[src/rtl/spi_target.sv]
// spi_target: SPI mode-0 (CPOL=0, CPHA=0) responder, MSB first, byte oriented.
// The SPI pins are oversampled in the clk domain. Received bytes land in a
// UART-style holding register. Transmit bytes come from a small TX FIFO, and
// IDLE_BYTE is sent when the FIFO is empty at a byte load point.
//
// Ports
//   clk             system clock, at least 8x the spi_sck frequency
//   Rst             synchronous reset, active-high
//   spi_sck         serial clock from the master (asynchronous)
//   spi_cs          chip select, active-low (asynchronous)
//   spi_mosi        master-out data (asynchronous)
//   spi_miso        target-out data, registered
//   tx_din/tx_wen   TX FIFO push (a push while full is dropped)
//   tx_full         TX FIFO status, registered
//   tx_empty        TX FIFO status, registered
//   rx_dout         last received byte
//   rx_data_present rx_dout holds an unread byte
//   rx_ren          read acknowledge; clears present and overrun
//   rx_overrun      sticky: a byte arrived while rx_data_present was set
//   busy            transaction in progress
//
// state  | meaning
// IDLE   | cs high or not yet seen falling; miso parked at 1
// SHIFT  | cs low; bits shift on sck edges, bytes complete every 8th rise
module spi_target #(
    parameter int unsigned SYNC_STAGES = 2,
    parameter int unsigned TX_DEPTH    = 4,
    parameter logic [7:0]  IDLE_BYTE   = 8'hFF
) (
    input  logic       clk,
    input  logic       Rst,
    input  logic       spi_sck,
    input  logic       spi_cs,
    input  logic       spi_mosi,
    output logic       spi_miso,
    input  logic [7:0] tx_din,
    input  logic       tx_wen,
    output logic       tx_full,
    output logic       tx_empty,
    output logic [7:0] rx_dout,
    output logic       rx_data_present,
    input  logic       rx_ren,
    output logic       rx_overrun,
    output logic       busy
);

    localparam int unsigned PTR_W = $clog2(TX_DEPTH);
    localparam int unsigned CNT_W = PTR_W + 1;

    typedef enum logic {ST_IDLE, ST_SHIFT} state_t;

    logic [SYNC_STAGES-1:0] sck_sync_q, cs_sync_q, mosi_sync_q;
    logic                   sck_hist_q, cs_hist_q;
    logic                   sck_s, cs_s, mosi_s;
    logic                   sck_rise, sck_fall, cs_fall;

    state_t     state_q, state_d;
    logic [2:0] bit_cnt_q, bit_cnt_d;
    logic [7:0] shreg_tx_q, shreg_tx_d;
    logic [7:0] shreg_rx_q, shreg_rx_d;
    logic       miso_q, miso_d;
    logic       pop_req, byte_done;

    logic [7:0]       rx_dout_q;
    logic             rx_present_q, rx_overrun_q;

    logic [7:0]       mem_q [TX_DEPTH];
    logic [PTR_W-1:0] wr_ptr_q, rd_ptr_q;
    logic [CNT_W-1:0] cnt_q, cnt_d;
    logic             full_q, empty_q;
    logic             push, pop;
    logic [7:0]       head_byte;

    // Synchronizers plus one history flop per edge-detected input.
    always_ff @(posedge clk) begin
        if (Rst) begin
            sck_sync_q  <= '0;
            cs_sync_q   <= '1;
            mosi_sync_q <= '0;
            sck_hist_q  <= 1'b0;
            cs_hist_q   <= 1'b1;
        end else begin
            sck_sync_q  <= {sck_sync_q[SYNC_STAGES-2:0], spi_sck};
            cs_sync_q   <= {cs_sync_q[SYNC_STAGES-2:0], spi_cs};
            mosi_sync_q <= {mosi_sync_q[SYNC_STAGES-2:0], spi_mosi};
            sck_hist_q  <= sck_s;
            cs_hist_q   <= cs_s;
        end
    end

    assign sck_s    = sck_sync_q[SYNC_STAGES-1];
    assign cs_s     = cs_sync_q[SYNC_STAGES-1];
    assign mosi_s   = mosi_sync_q[SYNC_STAGES-1];
    assign sck_rise = sck_s & ~sck_hist_q;
    assign sck_fall = ~sck_s & sck_hist_q;
    assign cs_fall  = ~cs_s & cs_hist_q;

    assign head_byte = empty_q ? IDLE_BYTE : mem_q[rd_ptr_q];

    always_comb begin
        state_d    = state_q;
        bit_cnt_d  = bit_cnt_q;
        shreg_tx_d = shreg_tx_q;
        shreg_rx_d = shreg_rx_q;
        pop_req    = 1'b0;
        byte_done  = 1'b0;
        case (state_q)
            ST_IDLE: begin
                if (cs_fall) begin
                    pop_req    = 1'b1;
                    shreg_tx_d = head_byte;
                    bit_cnt_d  = 3'd0;
                    state_d    = ST_SHIFT;
                end
            end
            ST_SHIFT: begin
                // Deselect takes priority over a simultaneous sck rise.
                if (cs_s) begin
                    state_d   = ST_IDLE;
                    bit_cnt_d = 3'd0;
                end else if (sck_rise) begin
                    shreg_rx_d = {shreg_rx_q[6:0], mosi_s};
                    bit_cnt_d  = bit_cnt_q + 3'd1;
                    if (bit_cnt_q == 3'd7) begin
                        byte_done  = 1'b1;
                        pop_req    = 1'b1;
                        shreg_tx_d = head_byte;
                    end
                end else if (sck_fall && bit_cnt_q != 3'd0) begin
                    // No shift on the fall that starts a byte: bit 7 must
                    // stay on the pin for that byte's first rise.
                    shreg_tx_d = {shreg_tx_q[6:0], 1'b0};
                end
            end
            default: state_d = ST_IDLE;
        endcase
        miso_d = (state_d == ST_SHIFT) ? shreg_tx_d[7] : 1'b1;
    end

    always_ff @(posedge clk) begin
        if (Rst) begin
            state_q      <= ST_IDLE;
            bit_cnt_q    <= 3'd0;
            shreg_tx_q   <= IDLE_BYTE;
            shreg_rx_q   <= 8'h00;
            miso_q       <= 1'b1;
            rx_dout_q    <= 8'h00;
            rx_present_q <= 1'b0;
            rx_overrun_q <= 1'b0;
        end else begin
            state_q    <= state_d;
            bit_cnt_q  <= bit_cnt_d;
            shreg_tx_q <= shreg_tx_d;
            shreg_rx_q <= shreg_rx_d;
            miso_q     <= miso_d;
            if (byte_done) begin
                rx_dout_q    <= shreg_rx_d;
                rx_present_q <= 1'b1;
                // An acknowledge in the completion cycle absorbs the old byte.
                if (rx_present_q && !rx_ren)
                    rx_overrun_q <= 1'b1;
            end else if (rx_ren) begin
                rx_present_q <= 1'b0;
                rx_overrun_q <= 1'b0;
            end
        end
    end

    // A push while full is dropped even when a pop frees a slot that cycle.
    assign push = tx_wen & ~full_q;
    assign pop  = pop_req & ~empty_q;

    always_comb begin
        cnt_d = cnt_q;
        if (push && !pop)
            cnt_d = cnt_q + CNT_W'(1);
        else if (pop && !push)
            cnt_d = cnt_q - CNT_W'(1);
    end

    always_ff @(posedge clk) begin
        if (Rst) begin
            wr_ptr_q <= '0;
            rd_ptr_q <= '0;
            cnt_q    <= '0;
            full_q   <= 1'b0;
            empty_q  <= 1'b1;
        end else begin
            if (push)
                wr_ptr_q <= wr_ptr_q + PTR_W'(1);
            if (pop)
                rd_ptr_q <= rd_ptr_q + PTR_W'(1);
            cnt_q   <= cnt_d;
            full_q  <= (cnt_d == CNT_W'(TX_DEPTH));
            empty_q <= (cnt_d == '0);
        end
    end

    always_ff @(posedge clk) begin
        if (push)
            mem_q[wr_ptr_q] <= tx_din;
    end

    assign spi_miso        = miso_q;
    assign tx_full         = full_q;
    assign tx_empty        = empty_q;
    assign rx_dout         = rx_dout_q;
    assign rx_data_present = rx_present_q;
    assign rx_overrun      = rx_overrun_q;
    assign busy            = (state_q == ST_SHIFT);

endmodule

[config.mk]
export PLATFORM = ihp-sg13g2
export DESIGN_NAME = spi_target
export DESIGN_NICKNAME = d
export VERILOG_FILES = /design/src/rtl/spi_target.sv
export SDC_FILE = /design/constraint.sdc
export NUM_CORES = 1
export LEC_CHECK = 0
export BUFFER_PORTS_ARGS = -buffer_cell sg13g2_buf_2
export CAP_MARGIN = 40
export CORE_MARGIN = 24
export CORE_UTILIZATION = 63
export DETAILED_ROUTE_END_ITERATION = 7
export HOLD_SLACK_MARGIN = 0.08
export PLACE_DENSITY = 0.95
export SYNTH_ARGS = -nofsm -noshare
export SYNTH_HDL_FRONTEND = slang
export SYNTH_SLANG_ARGS = --single-unit
[constraint.sdc]
create_clock -name clk -period 1.63 [get_ports clk]
set_input_delay 0.0815 -clock clk [delete_from_list [all_inputs] [get_ports clk]]
set_output_delay 0.0815 -clock clk [all_outputs]
set_load 0.05 [all_outputs]
# ---- Word-level counts from Yosys, hierarchy flattened
# Memory sizes are Yosys's and may differ from the RTL's. A register that Yosys moved wholly into a read port is not among the register bits.
# Cells that the tools add are included.
dict set report word_totals {
  word_cells 91
  regBits 48
  mem_count 1
  ram_bits 32
  out_inout_bits 14
  input_bits 15
}
dict set report op_classes {
  addsub 5
  bitwise_logic 12
  reduce_logical 14
  eq_ne 8
  n_mux 32
}
# name words width read_ports rd_ports_with_merged_regs write_ports line_no
set mem_list {}
lappend mem_list {mem_q 4 8 1 1 1 67} ;# logic [7:0] mem_q [TX_DEPTH];
# op count
set ops {}
lappend ops {{$mux 8} 9}
lappend ops {{$pmux 8 s2} 1}
lappend ops {{$mux 3} 5}
lappend ops {{$mux 1} 12}
lappend ops {{$not 1->1} 7}
lappend ops {{$add 3x1->3 const B} 2}
lappend ops {{$eq 3x3->1 const B} 2}
lappend ops {{$ne 3x2->1 const B} 2}
lappend ops {{$pmux 3 s2} 1}
lappend ops {{$and 1x1->1} 5}
lappend ops {{$add 2x1->2 const B} 2}
lappend ops {{$logic_and 1x1->1} 4}
lappend ops {{$mux 2} 2}
lappend ops {{$ne 2x2->1 const B} 2}
lappend ops {{$pmux 1 s2} 2}
lappend ops {{$reduce_and 2->1} 2}
lappend ops {{$reduce_and 4->1} 1}
lappend ops {{$logic_not 1->1} 3}
lappend ops {{$logic_not 3->1} 1}
lappend ops {{$ne 3x3->1 const B} 1}
lappend ops {{$reduce_bool 3->1} 1}
lappend ops {{$sub 3x1->3 const B} 1}
lappend ops {{$ne 2x1->1 const B} 1}
lappend ops {{$reduce_bool 2->1} 1}
lappend ops {{$reduce_or 2->1} 1}

# ---- Depth between registers and ports, before layout
# Gate-level depths: netlist of run 1.
dict set report logic_depth {
  word_depth 10
  ltp_mapped 7
  mapped_depth_nobuf 5
}

# ---- Worst setup path before layout of run 1
# OpenSTA, ideal clock, no wires.
dict set report synth_path {
  path_type {register -> register}
  startpoint {register state_q, in the netlist busy}
  endpoint {register cnt_q[2]}
  path_buffers 1
  arrival_time_ns 1.080
  t_required_ns 1.512
  synth_period_minus_slack_ns 1.198
  setup_slack_ns 0.432
  setup_time_ns 0.118
  path_stages_with_launch 7
  path_cell_list {dfrbpq_1 -> buf_8 -> nor2b_2 -> nand3_1 -> a21oi_2 -> a22oi_1 -> mux2_1}
}
dict set report synth_between {
  elab_chain_len 6
  elab_cells_between_ends 8
  cone_classes {mux (3); bitwise (2); reduce/logical (3)}
}
# item line_no
set synth_rtl {}
lappend synth_rtl {{start: declaration} 57} ;# state_t state_q, state_d;
lappend synth_rtl {{start signal: assignment} 151} ;# state_q <= state_d;
lappend synth_rtl {{$not 1->1} n/a}
lappend synth_rtl {{$pmux 1 s2 *} 107} ;# case (state_q)
lappend synth_rtl {{$and 1x1->1 *} 171} ;# assign pop = pop_req & ~empty_q;
lappend synth_rtl {{$logic_and 1x1->1 or $logic_not 1->1 (tied branches)} {177, 175}}
lappend synth_rtl {{$mux 3 or $logic_and 1x1->1 (tied branches)} {177, 175}}
lappend synth_rtl {{$mux 3 *} 175} ;# if (push && !pop)
lappend synth_rtl {{end signal: assignment} 193} ;# cnt_q <= cnt_d;
lappend synth_rtl {{end: declaration} 69} ;# logic [CNT_W-1:0] cnt_q, cnt_d;
# Every way passes the cells marked *; elsewhere a longest branch is shown, timed or not.
# A chain may end at the register's enable or synchronous reset.

# ---- Worst setup path in the final report of run 1
dict set report layout_path {
  startpoint {register cs_sync_q[1]}
  endpoint {register cnt_q[2]}
}
dict set report layout_between {
  elab_chain_len 8
  elab_cells_between_ends 11
  cone_classes {mux (5); bitwise (3); reduce/logical (3)}
}
# item line_no
set layout_rtl {}
lappend layout_rtl {{start: declaration} 52} ;# logic [SYNC_STAGES-1:0] sck_sync_q, cs_sync_q, mosi_sync_q;
lappend layout_rtl {{start signal: assignment} 84} ;# cs_sync_q <= {cs_sync_q[SYNC_STAGES-2:0], spi_cs};
lappend layout_rtl {{$not 1->1} 96} ;# assign cs_fall = ~cs_s & cs_hist_q;
lappend layout_rtl {{$and 1x1->1} 96}
lappend layout_rtl {{$mux 1} 109} ;# if (cs_fall) begin
lappend layout_rtl {{$pmux 1 s2 *} 107}
lappend layout_rtl {{$and 1x1->1 *} 171}
lappend layout_rtl {{$logic_and 1x1->1 or $logic_not 1->1 (tied branches)} {177, 175}}
lappend layout_rtl {{$mux 3 or $logic_and 1x1->1 (tied branches)} {177, 175}}
lappend layout_rtl {{$mux 3 *} 175}
# Marks and branches as above.

==> results of run 1 <==
[kinds of logic (layout without fill, tap and decap cells)]
logic type      after synthesis  in the layout  share of synthesized area [%]
compound gates               47             47                          6.748
flops                        81             81                          58.82
buf+inv                      19             97                          2.448
other cells                   1             81                         0.1076
simple gates                129            129                          16.81
xor+xnor                      4              4                         0.8607
mux                          44             44                          14.20
[worst max-delay path by stage]
| stage | slack (ns) | endpoint | depth (start not counted) | startpoint |
|---|---|---|---|---|
| 2_1_floorplan | 0.43 | cnt_q[2] | 6 | busy |
| 3_3_place_gp | 0.40 | cnt_q[1] | 6 | cs_sync_q[1] |
| 3_5_place_dp | 0.29 | cnt_q[2] | 6 | cs_sync_q[1] |
| 4_1_cts | 0.26 | cnt_q[2] | 6 | cs_sync_q[1] |
| 5_1_grt | 0.15 | rd_ptr_q[0] | 6 | cs_sync_q[1] |
| 6_report | 0.24 | cnt_q[2] | 6 | cs_sync_q[1] |
[cells in the mapped netlist, types with 2 or more instances]
master,count,area [sq um]
xnor2_1,4,58.06
nand3_1,9,81.65
a22oi_1,6,65.09
o21ai_1,11,99.79
buf_2,4,36.29
nor2b_1,7,63.50
buf_1,6,43.55
mux4_1,8,304.8
nor2_2,2,21.77
buf_8,2,47.17
and2_1,2,18.14
nor3_2,4,65.32
nor2b_2,3,38.10
nor3_1,8,72.58
or2_1,4,36.29
nand2_1,44,319.3
nand2b_1,9,81.65
dfrbpq_1,81,3968
nor2_1,25,181.4
nand4_1,5,54.43
inv_1,7,38.10
mux2_1,36,653.2
a21o_1,2,25.40
a21oi_1,26,235.9
[per-stage QoR]
stage	worst slack, ns	cell area (sq um)	hold WS [ns]	utilization (%)
final	0.2419	8272	0.2630	81.56
after global routing	0.1509	8272	0.2485	81.56
after CTS	0.2599	8272	0.2592	81.56
after detailed placement	0.2883	7570	0.2365	74.63
after global placement	0.3962	7570	0.2356	74.63
after floorplan	0.4319	7327	0.1716	-
[registers in the layout (all words and copies together) (netlist names), named ones only]
name and cells:
cs_sync_q 2, bit_cnt_q 3, cs_hist_q 1, rx_overrun 1, spi_miso 1, cnt_q 3
wr_ptr_q 2, rx_dout 8, shreg_rx_q 7, shreg_tx_q 8, mem_q 32, mosi_sync_q 2
rx_data_present 1, tx_full 1, busy 1, rd_ptr_q 2, sck_hist_q 1, tx_empty 1
sck_sync_q 2
[layout by cell type, fill, tap and decap left out]
cell type / n
dfrbpq_1: 81
tiehi: 81
nand2_1: 44
mux2_1: 36
buf_2: 28
a21oi_1: 26
nor2_1: 25
inv_1: 22
buf_8: 16
buf_1: 16
dlygate4sd3_1: 14
o21ai_1: 11
nand2b_1: 9
nand3_1: 9
nor3_1: 8
mux4_1: 8
nor2b_1: 7
a22oi_1: 6
nand4_1: 5
nor3_2: 4
xnor2_1: 4
or2_1: 4
nor2b_2: 3
and2_1: 2
a21o_1: 2
nor2_2: 2
nand2b_2: 1
and3_1: 1
a21oi_2: 1
nor4_2: 1
or3_1: 1
a221oi_1: 1
or4_1: 1
nor4_1: 1
nand3b_1: 1
buf_4: 1
[routing by layer]
metal   vias up  share of wire [%]  global-route usage (%)
Metal2     1371                 55                   24.17
Metal1     1432                  -                       -
Metal4       10                9.1                 0.03864
Metal5        -               0.46                       0
Metal3      218                 35                   10.29
[worst register-to-register path: stages, from the launching register on]
cell	delay, ns
dfrbpq_1	0.20
buf_1	0.15
nor2b_2	0.11
nand3_1	0.25
a21oi_2	0.26
a22oi_1	0.14
mux2_1	0.16
[layout make-up]
cell class                      instances  area [sq um]  share of cell area (%)
Tie cell                               81         587.9                   7.107
Multi-Input combinational cell        224          2605                   31.50
Timing Repair Buffer                   58         598.8                   7.238
Clock buffer                           17         391.9                   4.738
Inverter                                7         38.10                  0.4606
Clock inverter                         15         81.65                  0.9871
Sequential cell                        81          3968                   47.97
[power groups by stage]
stage / Sequential, W / Combinational (W) / Clock (W)
5_1_grt: 0.00323 / 0.000474 / 0.00142
4_1_cts: 0.00319 / 0.000412 / 0.00131
6_report: 0.00322 / 0.000433 / 0.00131
3_5_place_dp: 0.00322 / 0.000387 / 0
2_1_floorplan: 0.00317 / 0.000311 / 0
3_3_place_gp: 0.00320 / 0.000363 / 0
==> flow_summary.toml, run 1 <==
[die]
number_of_core_rows = 26
tap_cells = 0
design.die.area_sq_um = 22950
die_width_um = 151.5
floorplan_core_area_sq_um = 10140
io_pins = 29
initial_standard_cell_utilization_of_the_core_pct = 66.51
die_h_um = 151.5

[clocking]
clk_transition_reported_paths_ns = 0.03
clock_path_buffers = 2
cts-buffers-inserted = 17
cts-root-buf = "buf_4"
tritoncts = "done"
ctsHoldBuffers = 14
post-cts-setup-buffer-count = 0
numClockSinks = 81
cts-resized-gates = 0
clock_insertion_delay_at_the_later_pin_of_the_skew_report_ns = 0.34
ctsHtreeMaxLevel = 4

[drt]
routed_wirelength_um = 13420
detail_route.wirelength.metal2_um = 7387
detail-route-antenna-nets = 0
route.metal4.wl_um = 1224
number_of_remaining_drc_errors = 0
detailedRoute.firstIterationViolations = 345
avgViaCountPerCell = 6.275
route.vias.total = 3031
drtPass1Iterations = 4
detailroute.wirelength.metal3_um = 4748
wire_per_inst_um = 27.79

[global_routing]
via_count_of_the_first_global_routing_pass = 2890
grt_max_degree = 17
grt_first_pass_wirelength_um = 21170
antenna_violations_before_repair = 0
grt_usage_pct = 8.217
global_route.overflow_total = 0

[power_and_ir_drop]
net-switching-power_w = 0.0008788
power.share.switching_pct = 17.71
internal_power_w = 0.004085
pwr-share-comb_pct = 8.7
power-per-cell-area_nw_per_um2 = 600.0
share_clk_of_total_power_pct = 26.5
share_seq_of_total_power_pct = 64.8
finalPower_w = 0.004963
p_leak_nw = 178.7
peakVddDrop_v = 0.006406

[sta]
period_minus_slack_ns = 1.388
rsz0062_at_grt = "false"
timing.final.crit_share_pct = 85.16
max_clock_freq_mhz = 720.4
timing_max_transition_violations_final = 0
final.setup_skew_ns = 0.003762
finalHoldViolations = 0
max_fanout_violation_count = 1
setup_viol_count_final = 0
fin_setup_tns_ns = 0
tightestPinTransition_ns = 0.4286
slew_headroom_pct = 82.91

[job]
cap_violations = 0

[synth]
synth_area_per_cell_sq_um = 20.76
ys_seq_elements = 81
synthesis.area_sq_um = 6746
synth_cell_type_count = 34
syn-instance-count = 325
synth_seq_area_share_pct = 58.82
synthFlopType = "dfrbpq_1"
yosysWarnings = 1

[finish]
final_net_count = 485
final_cells = 483
post_route_cells_drive_above_1_share_pct = 11.80
fillers = 353
areaGrowthSynthToFinish_pct = 22.62
diodes = 0

[worst_hold_path]
min_path_cells = 1
hold_path_startpoint = "mosi_sync_q[0]"
holdPathEnd = "mosi_sync_q[1]"
min-delay-path-class = "reg2reg"

[placed_design]
placed_cells = 437
place_congestion = 0.4731
io_buffers = 28
dp_hpwl_um = 8773

[setup_path]
worst-r2r-cell-count = 6
critPathSlowestCell = "a21oi_2"
cp_capture_type = "register"
path_cells = "buf_1 > nor2b_2 > nand3_1 > a21oi_2 > a22oi_1 > mux2_1"
worst-endpoint-arrival_ns = 1.60
startpoint_type = "register"
timing.critical_path.max_delay_family = "compound AO/OA/AOI/OAI gates"
worst-path-buf-inv = 1
critPathRequiredTime_ns = 1.84
critPathMaxFanout = 7
r2r_path_end = "cnt_q[2]"
crit_type = "reg2reg"
critical-path-max-stage-delay_ns = 0.26
r2r_slack_ns = 0.24
timing.rr.start = "cs_sync_q[1]"

[outcome]
violations_in_the_final_reports = "fanout limit"
status = "finished, violations left"
Note: power is estimated with default switching activity, not from simulation.
==> inputs of run 2 (changes only) <==
--- a/config.mk
+++ b/config.mk
@@ -7,8 +7,10 @@
 export LEC_CHECK = 0
 export BUFFER_PORTS_ARGS = -buffer_cell sg13g2_buf_2
 export CAP_MARGIN = 40
+export CELL_PAD_IN_SITES_DETAIL_PLACEMENT = 0
+export CELL_PAD_IN_SITES_GLOBAL_PLACEMENT = 1
 export CORE_MARGIN = 24
-export CORE_UTILIZATION = 63
+export CORE_UTILIZATION = 53
 export DETAILED_ROUTE_END_ITERATION = 7
 export HOLD_SLACK_MARGIN = 0.08
 export PLACE_DENSITY = 0.95
==> flow_summary.toml, run 2 (synthesis gave the netlist of run 1 again) <==
[outcome]
status = "finished, violations left"
violations_in_the_final_reports = "fanout limit"

[sta]
final.setup_skew_ns = 0.004615
finalHoldViolations = 0
fin_setup_tns_ns = 0
timing_max_transition_violations_final = 0
final.setup.worst_slack_ns = 0.3527
max_fanout_violation_count = 1
max_clock_freq_mhz = 782.9
slew_headroom_pct = 82.23
period_minus_slack_ns = 1.277
rsz0062_at_grt = "false"
tightestPinTransition_ns = 0.4456
setup_viol_count_final = 0
timing.final.crit_share_pct = 78.36

[setup_path]
startpoint_type = "register"
crit_type = "reg2reg"
r2r_slack_ns = 0.35
cp_capture_type = "register"
worst-endpoint-arrival_ns = 1.48
r2r_path_end = "spi_miso"
worst-path-buf-inv = 0
path_cells = "mux4_1 > nor2_1 > a21oi_1 > nor3_1 > nand2_1"
critPathRequiredTime_ns = 1.84
worst-r2r-cell-count = 5
critPathMaxFanout = 8
timing.critical_path.max_delay_family = "flip-flops"
critPathSlowestCell = "dfrbpq_1"
critical-path-max-stage-delay_ns = 0.46

[global_routing]
global_route.overflow_total = 0
grt_first_pass_wirelength_um = 17320
via_count_of_the_first_global_routing_pass = 2719
antenna_violations_before_repair = 0
grt_max_degree = 17
grt_usage_pct = 5.842

[clocking]
numClockSinks = 81
cts-buffers-inserted = 17
ctsHoldBuffers = 15
ctsHtreeMaxLevel = 4
post-cts-setup-buffer-count = 0
clock_path_buffers = 2
cts-root-buf = "buf_4"
clock_insertion_delay_at_the_later_pin_of_the_skew_report_ns = 0.33
tritoncts = "done"
cts-resized-gates = 0
clk_transition_reported_paths_ns = 0.03

[finish]
diodes = 0
post_route_cells_drive_above_1_share_pct = 11.85
regArea_sq_um = 3968
areaGrowthSynthToFinish_pct = 22.54
finalCoreUtilization_pct = 66.85
final_net_count = 483
fillers = 565
most-common-layout-cells = "dfrbpq_1, tiehi, nand2_1"
largest_register = "mem_q"
multiInputGateArea_sq_um = 2605
largest_register_ffs = 32

[job]
cap_violations = 0

[drt]
avgViaCountPerCell = 5.495
detail-route-antenna-nets = 0
drtPass1Iterations = 5
routed_wirelength_um = 10430
route.vias.total = 2643
number_of_remaining_drc_errors = 0
wire_per_inst_um = 21.69
detailedRoute.firstIterationViolations = 129

[worst_hold_path]
holdPathEnd = "mosi_sync_q[1]"
hold_path_startpoint = "mosi_sync_q[0]"
min_path_cells = 1
min-delay-path-class = "reg2reg"

[placed_design]
io_buffers = 28
placement.setup.worst_slack_ns = 0.3447
dp_hpwl_um = 7701
place_congestion = 0.4734

[die]
tap_cells = 0
number_of_core_rows = 29
die_width_um = 160.8
floorplan_core_area_sq_um = 12370
initial_standard_cell_utilization_of_the_core_pct = 54.56
die_h_um = 160.8
io_pins = 29
design.die.area_sq_um = 25860

[power_and_ir_drop]
p_leak_nw = 308.6
power-per-cell-area_nw_per_um2 = 591.3
peakVddDrop_v = 0.008914
[run 2: cell types whose count changed in the layout (fill, tap and decap cells not counted), sizes merged]
cell | before | now
buf | 61 | 58
dlygate4sd3 | 14 | 15
[run 2: worst max path at each step]
| stage | startpoint | cells after the start | slack, ns | end |
|---|---|---|---|---|
| floorplan | busy | 6 | 0.43 | cnt_q[2] |
| global placement | register | 5 | 0.40 | shreg_tx_q[7] |
| detailed placement | cs_sync_q[1] | 6 | 0.34 | cnt_q[2] |
| CTS | cs_sync_q[1] | 6 | 0.32 | cnt_q[1] |
| global route | cs_sync_q[1] | 6 | 0.22 | cnt_q[2] |
| finish | register | 5 | 0.35 | spi_miso |
[run 2: cell type report]
class / count / share of cell area [%]
Clock buffer: 17 / 4.741
Clock inverter: 15 / 0.9877
Inverter: 7 / 0.4609
Multi-Input combinational cell: 224 / 31.52
Sequential cell: 81 / 48.00
Tie cell: 81 / 7.111
Timing Repair Buffer: 56 / 7.177
[run 2: report_power, final]
part	internal (W)	switching [W]
Sequential	0.00307	0.000117
Combinational	0.000251	0.000157
Clock	0.000766	0.000529
Total	0.00408	0.000804
[run 2: routing by layer]
layer	GRT usage [%]	routed length, um	share of wire, %
Metal2	15.27	5990	57
Metal3	8.824	4249	41
Metal4	0	192	1.8
Metal5	0	0	0
[run 2: per-stage QoR]
step | instance area [sq um] | std cells | hold WS [ns] | total power [W]
2_1_floorplan | 7327 | 405 | 0.1716 | 0.003480
3_3_place_gp | 7548 | 434 | 0.2348 | 0.003566
3_5_place_dp | 7548 | 434 | 0.2383 | 0.003594
4_1_cts | 8266 | 481 | 0.2617 | 0.004918
5_1_grt | 8266 | 481 | 0.2617 | 0.005072
6_report | 8266 | 481 | 0.2589 | 0.004888
==> inputs of run 3 (changes only) <==
--- a/config.mk
+++ b/config.mk
@@ -5,15 +5,16 @@
 export SDC_FILE = /design/constraint.sdc
 export NUM_CORES = 1
 export LEC_CHECK = 0
+export ABC_AREA = 1
 export BUFFER_PORTS_ARGS = -buffer_cell sg13g2_buf_2
 export CAP_MARGIN = 40
 export CELL_PAD_IN_SITES_DETAIL_PLACEMENT = 0
 export CELL_PAD_IN_SITES_GLOBAL_PLACEMENT = 1
 export CORE_MARGIN = 24
-export CORE_UTILIZATION = 53
+export CORE_UTILIZATION = 47
 export DETAILED_ROUTE_END_ITERATION = 7
 export HOLD_SLACK_MARGIN = 0.08
-export PLACE_DENSITY = 0.95
+export PLACE_DENSITY = 0.9
 export SYNTH_ARGS = -nofsm -noshare
 export SYNTH_HDL_FRONTEND = slang
 export SYNTH_SLANG_ARGS = --single-unit
==> constraint.sdc (replaced) <==
create_clock -name clk -period 1.3 [get_ports clk]
set_input_delay 0.065 -clock clk [delete_from_list [all_inputs] [get_ports clk]]
set_output_delay 0.065 -clock clk [all_outputs]
set_load 0.05 [all_outputs]
==> flow_summary.toml, run 3 <==
[synth]
synth_comb_area_leader = "compound AO/OA/AOI/OAI gates"
syn-instance-count = 406
synthesis.area_sq_um = 6644
yosysTopAreaCell = "dfrbpq_1"
yosysWarnings = 1
synthFlopType = "dfrbpq_1"
synth_most_common_cell = "dfrbpq_1"
synth.top_cell.area_share_pct = 59.72
synth.top_cells.by_count = "dfrbpq_1, o21ai_1, inv_1, a21oi_1, nand2_1"
synth_area_per_cell_sq_um = 16.37
synth-compound-area-share_pct = 17.47
synth_seq_area_share_pct = 59.72
yosys.area_share.simple_pct = 16.22
post_synth_mux_area_share_pct = 0
ys_seq_elements = 81
xor_xnor_cell_area_share_of_the_yosys_netlist_pct = 0
synth_cell_type_count = 22
synth.top_cells.by_area = "dfrbpq_1, o21ai_1, a21oi_1"

[finish]
finalCoreUtilization_pct = 61.73
mostFrequentLayoutCell = "tiehi"
diodes = 0
largest_register_ffs = 32
final_cells = 571
areaGrowthSynthToFinish_pct = 24.90
final_net_count = 573
post_route_cells_drive_above_1_share_pct = 12.26
most-common-layout-cells = "tiehi, dfrbpq_1, o21ai_1"
largest_register = "mem_q"

[clocking]
clk_transition_reported_paths_ns = 0.04
tritoncts = "done"
cts-buffers-inserted = 17
clock_path_buffers = 2
clock_insertion_delay_at_the_later_pin_of_the_skew_report_ns = 0.34
numClockSinks = 81
cts-root-buf = "buf_4"
ctsHtreeMaxLevel = 4

[drt]
detailedRoute.firstIterationViolations = 157
avgViaCountPerCell = 5.135
detail-route-antenna-nets = 0
route.vias.total = 2932
routed_wirelength_um = 11050
wire_per_inst_um = 19.35
drtPass1Iterations = 4
number_of_remaining_drc_errors = 0

[outcome]
status = "finished, violations left"
violations_in_the_final_reports = "fanout limit"

[power_and_ir_drop]
power.share.switching_pct = 17.54
share_clk_of_total_power_pct = 27.8
net-switching-power_w = 0.001037
internal_power_w = 0.004878
share_seq_of_total_power_pct = 64.7
power-per-cell-area_nw_per_um2 = 712.8
finalPower_w = 0.005916
p_leak_nw = 363.3
peakVddDrop_v = 0.01773
pwr-share-comb_pct = 7.5

[sta]
max_fanout_violation_count = 1
max_clock_freq_mhz = 840.9
timing.final.crit_share_pct = 91.47
finalHoldViolations = 0
timing_max_transition_violations_final = 0
final.setup_skew_ns = 0.006951
slew_headroom_pct = 89.84
holdWs_ns = 0.2576
period_minus_slack_ns = 1.189
setup_viol_count_final = 0
tightestPinTransition_ns = 0.2548

[placed_design]
dp_hpwl_um = 8293
place_congestion = 0.4851
placed_cells = 522
io_buffers = 28

[job]
cap_violations = 0

[die]
floorplan_core_area_sq_um = 13440
die_width_um = 166.9
design.die.area_sq_um = 27860
number_of_core_rows = 30
die_h_um = 166.9
initial_standard_cell_utilization_of_the_core_pct = 49.42
tap_cells = 0
io_pins = 29

[global_routing]
grt_max_degree = 17
global_route.overflow_total = 0
via_count_of_the_first_global_routing_pass = 3087
grt_usage_pct = 5.745
antenna_violations_before_repair = 0
grt_first_pass_wirelength_um = 18400

[setup_path]
crit_type = "reg2reg"
critPathRequiredTime_ns = 1.52
startpoint_type = "register"
critPathMaxFanout = 5
cp_capture_type = "register"
worst-endpoint-arrival_ns = 1.41

[worst_hold_path]
min-delay-path-class = "in2reg"
-- run 3: layout make-up --
cell class                      instances  area, sq um
Fill cell                             720         5146
Sequential cell                        81         3974
Multi-Input combinational cell        255         2253
Timing Repair Buffer                   69        716.7
Tie cell                               81        587.9
Clock buffer                           17        391.9
Inverter                               53        293.9
Clock inverter                         15        81.65
-- run 3: through the flow --
stage / area [sq um] / setup TNS [ns] / worst slack [ns]
after floorplan: 7225 / 0 / 0.06265
after global placement: 7537 / 0 / 0.1627
after detailed placement: 7537 / 0 / 0.05274
after CTS: 8272 / 0 / 0.04763
after global routing: 8299 / -0.001562 / -0.001562
final: 8299 / 0 / 0.1108
-- run 3: what timing repair did --
item,4_1_cts,5_1_grt
setup buffers,0,1
hold endpoints to repair,45,0
hold buffers,16,0
endpoints found under the setup margin,0,7
resized for setup,0,7
-- run 3: final timing paths --
kind,start,to,slack [ns],depth (start not counted)
setup reg to reg,cs_sync_q[1],tx_full,0.11,10
setup / recovery,cs_sync_q[1],tx_full,0.11,10
hold reg to reg,mosi_sync_q[0],mosi_sync_q[1],0.26,1
hold / removal,spi_cs,cs_sync_q[0],0.26,3
-- run 3: logic make-up after synthesis --
group	count (synthesis)
simple gates	129
compound gates	126
flops	81
buf+inv	69
other cells	1
-- run 3: per-layer routing --
metal	GRT usage (%)	routed length, um
Metal5	0	0
Metal4	0.09540	287
Metal3	8.191	4359
Metal2	15.55	6399
-- run 3: power groups by stage --
stage | Combinational [W] | Sequential, W | Clock (W)
6_report | 0.000444 | 0.00383 | 0.00164
5_1_grt | 0.000515 | 0.00385 | 0.00179
4_1_cts | 0.000439 | 0.00383 | 0.00168
3_5_place_dp | 0.000407 | 0.00386 | 0
3_3_place_gp | 0.000389 | 0.00386 | 0
2_1_floorplan | 0.000307 | 0.00384 | 0
-- run 3: worst max-delay path: stages, from the launching register on --
cell and delay (ns):
dfrbpq_1 0.20, inv_4 0.04, nand2_2 0.07, nor2_2 0.08, nand2_2 0.08, nand2_2 0.08
nand3_1 0.16, nand3_1 0.12, nand2_1 0.08, nor2_2 0.07, nor2b_1 0.09
